--- src/rtl/word_assembler.sv ---
// word_assembler: collects NCHUNKS consecutive IN_W-bit chunks into one
// IN_W*NCHUNKS-bit word and offers it with a valid/ready handshake.
// DATA_OUT is a shadow register that only changes when a word completes.
//
// Ports:
//   CLK        clock, rising edge active
//   RESET      asynchronous active-low reset
//   valid      DATA_IN carries a chunk to capture this cycle
//   DATA_IN    input chunk (IN_W bits)
//   abort      synchronous discard of the partial word / pending output
//   op_ready   consumer accepts DATA_OUT this cycle
//   en         one-hot slot strobe for the capture at the next edge (comb)
//   op_valid   DATA_OUT holds a completed, unconsumed word
//   DATA_OUT   last completed word
//   chunk_cnt  chunks captured into the current partial word
//   busy       partial word in progress
module word_assembler #(
  parameter int unsigned IN_W      = 4,
  parameter int unsigned NCHUNKS   = 2,
  parameter int unsigned MSB_FIRST = 1
) (
  input  logic                                  CLK,
  input  logic                                  RESET,
  input  logic                                  valid,
  input  logic [IN_W-1:0]                       DATA_IN,
  input  logic                                  abort,
  input  logic                                  op_ready,
  output logic [NCHUNKS-1:0]                    en,
  output logic                                  op_valid,
  output logic [IN_W*NCHUNKS-1:0]               DATA_OUT,
  output logic [$clog2(NCHUNKS+1)-1:0]          chunk_cnt,
  output logic                                  busy
);

  localparam int unsigned W  = IN_W * NCHUNKS;
  localparam int unsigned CW = $clog2(NCHUNKS + 1);

  typedef enum logic [1:0] {
    IDLE = 2'd0,
    LOAD = 2'd1,
    DONE = 2'd2
  } state_e;

  state_e          state_q, state_d;
  logic [CW-1:0]   cnt_q, cnt_d;
  logic [W-1:0]    asm_q, asm_d;
  logic [W-1:0]    dout_q, dout_d;
  logic            opv_q, opv_d;
  logic            capture;
  logic [CW-1:0]   idx;
  logic [NCHUNKS-1:0] en_c;

  // State register
  always_ff @(posedge CLK or negedge RESET) begin
    if (!RESET) begin
      state_q <= IDLE;
      cnt_q   <= '0;
      asm_q   <= '0;
      dout_q  <= '0;
      opv_q   <= 1'b0;
    end else begin
      state_q <= state_d;
      cnt_q   <= cnt_d;
      asm_q   <= asm_d;
      dout_q  <= dout_d;
      opv_q   <= opv_d;
    end
  end

  // Next-state, capture decision and slot strobe
  always_comb begin
    state_d = state_q;
    cnt_d   = cnt_q;
    asm_d   = asm_q;
    dout_d  = dout_q;
    opv_d   = opv_q;
    capture = 1'b0;
    idx     = '0;
    en_c    = '0;

    if (abort) begin
      state_d = IDLE;
      cnt_d   = '0;
      opv_d   = 1'b0;
    end else begin
      case (state_q)
        IDLE: capture = valid;
        LOAD: begin
          capture = valid;
          idx     = cnt_q;
        end
        DONE: begin
          // Held word blocks new captures until the consumer takes it
          if (op_ready) begin
            opv_d   = 1'b0;
            capture = valid;
            if (!valid) state_d = IDLE;
          end
        end
        default: state_d = IDLE;
      endcase
    end

    if (capture) begin
      for (int unsigned s = 0; s < NCHUNKS; s++) begin
        if (CW'((MSB_FIRST != 0) ? (NCHUNKS - 1 - s) : s) == idx) begin
          asm_d[s*IN_W +: IN_W] = DATA_IN;
          en_c[s]               = 1'b1;
        end
      end
      if (idx == CW'(NCHUNKS - 1)) begin
        // asm_d already includes the chunk merged this cycle
        dout_d  = asm_d;
        opv_d   = 1'b1;
        cnt_d   = '0;
        state_d = DONE;
      end else begin
        cnt_d   = idx + CW'(1);
        state_d = LOAD;
      end
    end

    if (!RESET) en_c = '0;
  end

  assign en        = en_c;
  assign op_valid  = opv_q;
  assign DATA_OUT  = dout_q;
  assign chunk_cnt = cnt_q;
  assign busy      = (state_q == LOAD);

endmodule

--- config.mk ---
export PLATFORM = asap7
export DESIGN_NAME = word_assembler
export DESIGN_NICKNAME = d
export VERILOG_FILES = /design/src/rtl/word_assembler.sv
export SDC_FILE = /design/constraint.sdc
export NUM_CORES = 1
export LEC_CHECK = 0
export BUFFER_PORTS_ARGS = -buffer_cell BUFx4_ASAP7_75t_R
export CORE_MARGIN = 1.5
export CORE_UTILIZATION = 50
export CORNER = BC
export DETAILED_ROUTE_END_ITERATION = 10
export GPL_ROUTABILITY_DRIVEN = 1
export PLACE_DENSITY = 0.76
export SLEW_MARGIN = 20
export SYNTH_ARGS = -nofsm -noshare
export SYNTH_HDL_FRONTEND = slang
export SYNTH_SLANG_ARGS = --single-unit
export TNS_END_PERCENT = 10
--- constraint.sdc ---
# times in ps, capacitances in fF
create_clock -name CLK -period 210 [get_ports CLK]
set_clock_uncertainty 10 [all_clocks]
set_input_delay 42 -clock CLK [delete_from_list [all_inputs] [get_ports CLK]]
set_output_delay 42 -clock CLK [all_outputs]
set_load 0.5 [all_outputs]
; ---- Yosys cells after proc, flatten, opt, wreduce, memory -nomap -nowiden
; Index checks and enable logic that the tools add are counted.
[word_totals]
ff_bits = 21
input_bits = 9
out_inout_bits = 14
[op_classes]
n_addsub = 1
n_eq_ne = 7
muxes = 25
n_reduce_logical = 6
[ops]
columns = cell, n
row1 = two-way mux 2 bit, 12
row2 = two-way mux 1 bit, 9
row3 = two-way mux 4 bit, 2
row4 = "inequality test 4 bit, second input constant", 2
row5 = "== test 2 x 1 -> 1 bit, second input constant", 2
row6 = zero test 2 bit, 2
row7 = one-hot mux 2 bit (2 select lines), 1
row8 = "inequality test 3 x 1 -> 1 bit, second input constant", 1
row9 = AND reduction 3 bit, 1
row10 = "adder 2 x 1 -> 2 bit, second input constant", 1
row11 = "== test 1 x 2 -> 1 bit, first input constant", 1
row12 = "== test 2 bit, second input constant", 1
row13 = one-hot mux 1 bit (2 select lines), 1
row14 = AND reduction 2 bit, 1
row15 = nonzero test 2 bit, 1
row16 = OR reduction 2 bit, 1

; ---- Depth between registers and ports, before layout
; Gate-level depths: netlist of run 1.
[logic_depth]
word_depth = 7
mapped_depth = 5
mapped_depth_nobuf = 4

; ---- Least setup slack after synthesis of run 1
; No wires, ideal clock.
[synth_timing]
path_type = register to output
start = reg state_q[0]
end = out en[0]
t_arrival_ps = 127.6
required_ps = 158.0
slack_ps = 30.4
stages_incl_launch_ff = 5
n_path_buf = 1
path_cell_list = DFFASRHQNx1 INVx1 AND5x2 BUFx6f AND3x1
[synth_between]
elab_chain_len = 7
elab_cells_between_ends = 12
cone_classes = 3 x eq/ne / 7 x mux / 2 x reduce/logical
[synth_lines]
columns = item, line_no
row1 = "start, declared", 44  ; state_e state_q, state_d;
row2 = "start signal, assigned", 62  ; state_q <= state_d;
row3 = == test 2 x 1 -> 1 bit, 86  ; case (state_q)
row4 = two-way mux 2 bit, 86
row5 = two-way mux 2 bit, 81  ; if (abort) begin
row6 = == test 1 x 2 -> 1 bit, 106  ; if (CW'((MSB_FIRST != 0) ? (NCHUNKS - 1 - s) : s) == idx) begin
row7 = two-way mux 1 bit, 106
row8 = two-way mux 2 bit (*), 104  ; if (capture) begin
row9 = two-way mux 2 bit (*), 123  ; if (!RESET) en_c = '0;
row10 = "end, declared", 28  ; output logic [NCHUNKS-1:0] en,
; Mark *: on every way between the ends. The rest lies on a longest branch, timed or not.

; ---- Final worst setup path of run 1
; Ends and elaborated chain as after synthesis.

==> flow_metrics.env, run 1 <==
export IMPL_status="complete, but fails checks"
export IMPL_violations="setup timing"
export IMPL_use_m2=0.0933
export IMPL_final_cells=171
export IMPL_ys_ff_latch=17
export IMPL_setup_viol=2
export IMPL_clk_latency_ps=33
export IMPL_grtUsagem4=0.0186
export IMPL_worstMarginPinSlew_ps=36.2
export IMPL_yosys_area_top_type="DFFASRHQNx1"
export IMPL_overflow=0
export IMPL_layout_drive_gt1_share=0.422
export IMPL_syn_avg_cell_area_um2=0.150
export IMPL_port_buffer_count=22
export IMPL_antenna_left=0
export IMPL_worst_slack_ps=-6.40
export IMPL_synth_top_cells_by_area="DFFASRHQNx1 (51%), AND3x1 (8.4%), AO21x1 (5.6%)"
export IMPL_drc=0
export IMPL_totalWireLength_um=248
export IMPL_crit_family="simple AND/OR/NAND/NOR gates"
export IMPL_die_w_um=8.01
export IMPL_rsz0062_at_grt="yes"
export IMPL_antenna_cells=0
export IMPL_required_ps=158
export IMPL_hold_class="in -> reg"
export IMPL_reg2regPathDepth=5
export IMPL_final_net_count=145
export IMPL_die_y_um=8.01
export IMPL_clock_sinks=17
export IMPL_htreeDepth=1
export IMPL_dieArea_um2=64.2
export IMPL_syn_to_final_growth_pct=41.6
export IMPL_path_max_fanout=4
export IMPL_m3_usage=0.0972
export IMPL_slowest_stage="DFFASRHQNx1"
export IMPL_grt_pass1_wl_um=412
export IMPL_worst_path_stages=4
export IMPL_synth_top_area_frac=0.513
export IMPL_synth_async_sr_flop_share=1.00
export IMPL_grt_busiest_layer="M3"
export IMPL_critPathCaptureType="output port"
export IMPL_cts_tree="done"
export IMPL_clockBufferDepth=2
export IMPL_vias_per_cell=5.67
export IMPL_track_usage=0.0484
export IMPL_rows=18
export IMPL_grt_pass1_vias=911
export IMPL_powerDensity_mw_per_mm2=19200
export IMPL_grt_max_degree=20
export IMPL_fin_tns_setup_ps=-7.31
export IMPL_finalHoldViolations=0
export IMPL_yosys_warnings=1
export IMPL_ys_flop_type="DFFASRHQNx1"
export IMPL_cpPeakStageDelay_ps=52
export IMPL_synth_seq_area_share=0.513
export IMPL_gp_congestion=0.494
export IMPL_ys_types=23
export IMPL_numCtsBuffers=3
export IMPL_io_pins=23
export IMPL_clk_pin_slew_ps=23
export IMPL_vdd_drop_max_mv=8.72
export IMPL_core_area_um2=24.1
export IMPL_yosysMostFrequentCell="DFFASRHQNx1"
export IMPL_postSynthCellCount=84
export IMPL_cts_root_buf="BUFx2"
export IMPL_whs_path_depth=2
export IMPL_numPlacedInstances=159
export IMPL_relSlewSlack=0.887
export IMPL_fin_crit_ps=216
export IMPL_drt_initial_drc_count=24
export IMPL_p_leak_nw=9.12
export IMPL_worstPathCellList="INVx1, AND5x2, AND3x1, BUFx4f"
export IMPL_cp_arrival_ps=164
export IMPL_wire_per_inst_um=1.45
export IMPL_worstSetupStartpointType="register"
export IMPL_maxCapViolCount=0
export IMPL_clock_fmax_mhz=4620
export IMPL_finalMaxSlewViolations=0
export IMPL_worstSetupPathType="reg -> out"
export IMPL_syn_area_um2=12.6
export IMPL_dp_hpwl_um=182
export IMPL_finalCritPeriodShare=1.03
export IMPL_vias=970
export IMPL_dr_pass1_iters=2
export IMPL_start_util=0.521
export IMPL_critical_path_buf_inv_count=2
export IMPL_synth_commonest_cells="DFFASRHQNx1 (17), INVx1 (16), AND3x1 (12)"
export IMPL_fillers=127
==> layout make-up <==
type / instances / area, µm² / share of cell area
Tie cell: 17 / 0.744 / 0.0418
Tap cell: 36 / 1.05 / 0.0590
Sequential cell: 17 / 6.44 / 0.362
Timing Repair Buffer: 34 / 3.31 / 0.186
Multi-Input combinational cell: 45 / 4.94 / 0.278
Clock buffer: 4 / 0.452 / 0.0254
Inverter: 18 / 0.860 / 0.0483
==> cells by family (layout without fill, tap and decap cells) <==
group,Yosys count,after routing,share of synthesized area
other cells,1,17,0.00348
simple gates,22,22,0.186
compound gates,23,23,0.198
flops,17,17,0.513
buf+inv,21,56,0.0998
==> where the power goes <==
group	total, mW	leakage (nW)	switching (mW)	internal [mW]
Sequential	0.140	1.94	0.0101	0.130
Clock	0.0908	0.359	0.0394	0.0514
Combinational	0.112	6.82	0.0423	0.0696
==> cell usage in the layout, fill, tap and decap left out <==
cell type	n
INVx1	16
AO21x1	8
BUFx12	1
OA21x2	4
AO21x2	3
INVx4	1
AOI21x1	3
OA211x2	2
OR4x2	1
INVx3	1
AND2x2	3
BUFx4f	2
NAND2x2	1
AND3x4	2
AOI211x1	1
BUFx3	11
AND5x2	1
NOR2x1	1
DFFASRHQNx1	17
AO32x1	1
BUFx2	4
BUFx4	20
TIEHIx1	17
NAND2x1	2
AOI221x1	1
AND3x1	11
==> per-stage QoR <==
| stage | total power, mW | utilization | area [µm²] | setup WS (ps) | hold WS (ps) |
|---|---|---|---|---|---|
| 6_report | 0.342 | 0.737 | 17.8 | -6.40 | 10.5 |
| 5_1_grt | 0.354 | 0.737 | 17.8 | -10.4 | 8.48 |
| 4_1_cts | 0.343 | 0.734 | 17.7 | -5.98 | 1.01 |
| 3_5_place_dp | 0.250 | 0.684 | 16.5 | 14.2 | 28.7 |
| 3_3_place_gp | 0.249 | 0.684 | 16.5 | 15.1 | 28.8 |
| 2_1_floorplan | 0.201 | - | 13.3 | 30.4 | 15.1 |
==> state kept, by name, summed over array words and instances (netlist names) <==
| signal | count |
|---|---|
| op_valid | 1 |
| state_q | 2 |
| asm_q | 4 |
| chunk_cnt | 2 |
| DATA_OUT | 8 |
==> layer usage <==
layer,wire [µm],vias to the layer above
M1,-,362
M2,82,528
M3,125,59
M4,20,21
M5,20,0
M6,0,0
M7,0,-
==> path summary, 6_finish.rpt <==
check                            start           end  slack, ps
max                         state_q[0]         en[0]         -6
min                              abort  chunk_cnt[0]         10
max reg2reg                 state_q[0]    state_q[0]         25
min reg2reg                DATA_OUT[3]   DATA_OUT[3]         30
max in group asynchronous        RESET      asm_q[6]        166
min in group asynchronous        RESET  chunk_cnt[0]         12
==> what timing repair did <==
item	4_1_cts	5_1_grt
cloned	0	0
hold buffers	0	1
setup buffers	7	0
gates resized for setup	5	0
hold endpoints to repair	0	10
endpoints found under the setup margin	2	2
pin swaps	4	3
(Power assumes the default switching activity.)
==> run 2, diff against run 1 <==
Settings changed: PLACE_DENSITY 0.76 to 0.74, SKIP_LAST_GASP set to 1.
==> run 2 against run 1 <==
Combinational power about the same; highest routed layer unchanged; via count rose by 0.93%; global-route usage down 0.12 points; the flow still finishes with violations (setup timing); largest cell class unchanged.
==> flow_metrics.env, run 2 (synthesis gave the netlist of run 1 again) <==
export IMPL_status="complete, but fails checks"
export IMPL_violations="setup timing"
export IMPL_path_max_fanout=4
export IMPL_rows=18
export IMPL_critical_path_buf_inv_count=2
export IMPL_clk_latency_ps=32
export IMPL_wire_per_inst_um=1.45
export IMPL_fillers=119
export IMPL_wl_m3_um=125
export IMPL_clk_pin_slew_ps=21
export IMPL_dp_hpwl_um=177
export IMPL_placed_area_um2=16.4
export IMPL_grt_pass1_vias=890
export IMPL_required_ps=158
export IMPL_core_area_um2=24.1
export IMPL_dieArea_um2=64.2
export IMPL_numPlacedInstances=158
export IMPL_rsz0062_at_grt="yes"
export IMPL_clockBufferDepth=2
export IMPL_vias_per_cell=5.76
export IMPL_vias=979
export IMPL_maxCapViolCount=0
export IMPL_slowest_stage="DFFASRHQNx1"
export IMPL_start_util=0.521
export IMPL_final_common_cell="BUFx4"
export IMPL_r2r_slack_ps=22
export IMPL_drc=0
export IMPL_postCtsHoldBufs=0
export IMPL_grt_pass1_wl_um=399
export IMPL_grt_max_degree=20
export IMPL_clock_fmax_mhz=4610
export IMPL_finalMaxSlewViolations=0
export IMPL_die_w_um=8.01
export IMPL_worstSetupPathType="reg -> out"
export IMPL_antenna_left=0
export IMPL_cts_tree="done"
export IMPL_largest_register_ffs=8
export IMPL_clock_sinks=17
export IMPL_numCtsBuffers=3
export IMPL_drt_initial_drc_count=5
export IMPL_setup_viol=2
export IMPL_finalCritPeriodShare=1.03
export IMPL_port_buffer_count=22
export IMPL_dr_pass1_iters=2
export IMPL_worstSetupStartpointType="register"
export IMPL_powerDensity_mw_per_mm2=17800
export IMPL_io_pins=23
export IMPL_mostFrequentLayoutCells="BUFx4 (21), DFFASRHQNx1 (17), TIEHIx1 (17), INVx1 (16)"
export IMPL_worst_slack_ps=-6.93
export IMPL_syn_to_final_growth_pct=39.8
export IMPL_cpPeakStageDelay_ps=53
export IMPL_htreeDepth=1
export IMPL_cp_arrival_ps=165
export IMPL_final_net_count=144
export IMPL_dp_slack_ps=8.21
export IMPL_wl_m2_um=77
export IMPL_critPathCaptureType="output port"
export IMPL_track_usage=0.0472
export IMPL_p_leak_nw=8.93
export IMPL_relSlewSlack=0.885
export IMPL_cts_root_buf="BUFx2"
export IMPL_fin_crit_ps=217
export IMPL_antenna_cells=0
export IMPL_vdd_drop_max_mv=7.77
export IMPL_worstPathCellList="INVx1, AND5x2, AND3x1, BUFx4f"
export IMPL_hold_worst_slack_ps=0.550
export IMPL_layout_drive_gt1_share=0.425
export IMPL_final_area_um2=17.6
export IMPL_die_y_um=8.01
export IMPL_worstMarginPinSlew_ps=36.9
export IMPL_totalWireLength_um=247
export IMPL_crit_family="flip-flops"
export IMPL_overflow=0
export IMPL_total_power_mw=0.314
export IMPL_final_cells=170
export IMPL_gp_congestion=0.510
export IMPL_hold_class="in -> async"
export IMPL_finalHoldViolations=0
export IMPL_m4_length_um=27
==> run 2: final timing paths <==
| check | startpoint | endpoint | cells past startpoint |
|---|---|---|---|
| setup / recovery | state_q[0] | en[0] | 4 |
| hold / removal | RESET | DATA_OUT[0] | 1 |
| setup reg to reg | state_q[0] | state_q[0] | 5 |
| hold reg to reg | asm_q[7] | asm_q[7] | 1 |
| max in group asynchronous | RESET | chunk_cnt[1] | 1 |
| min in group CLK | abort | chunk_cnt[0] | 2 |
==> run 2: where the power goes <==
part / internal, mW / switching (mW) / leakage [nW]
sequential: 0.130 / 0.0101 / 1.94
clock: 0.0255 / 0.0369 / 0.174
combinational: 0.0693 / 0.0419 / 6.82
total: 0.225 / 0.0890 / 8.93
==> run 2: area by class of cell <==
class                           count  area, µm²  share of cell area
Sequential cell                    17       6.44               0.367
Tap cell                           36       1.05              0.0598
Tie cell                           17      0.744              0.0423
Timing Repair Buffer               33       3.22               0.183
Inverter                           18      0.860              0.0490
Clock buffer                        4      0.292              0.0166
Multi-Input combinational cell     45       4.96               0.282
==> run 2: stage by stage <==
stage                     setup TNS, ps   util
after floorplan                       0      -
after global placement                0  0.680
after detailed placement              0  0.680
after CTS                         -9.89  0.724
after global routing              -18.2  0.728
final                             -11.3  0.728
==> run 2: what timing repair did <==
item | CTS | global route
gates cloned | 0 | 0
pin swaps | 4 | 2
setup buffers | 7 | 1
resized for setup | 5 | 0
endpoints found under the setup margin | 2 | 2
==> run 2: worst reg2reg max path: cells and delay by family (launching register included) <==
kind / cells / stage delay [ps]
compound gates: 1 / 33
simple gates: 2 / 53
buf+inv: 2 / 37
flops: 1 / 53
==> run 2: metal layers <==
layer / up-vias / global-route usage / part of all wire
M3: 71 / 0.0986 / 0.51
M1: 360 / - / -
M5: 0 / 0.0239 / 0.069
M7: - / 0 / 0
M4: 21 / 0.0205 / 0.11
M6: 0 / 0 / 0
M2: 527 / 0.0869 / 0.31
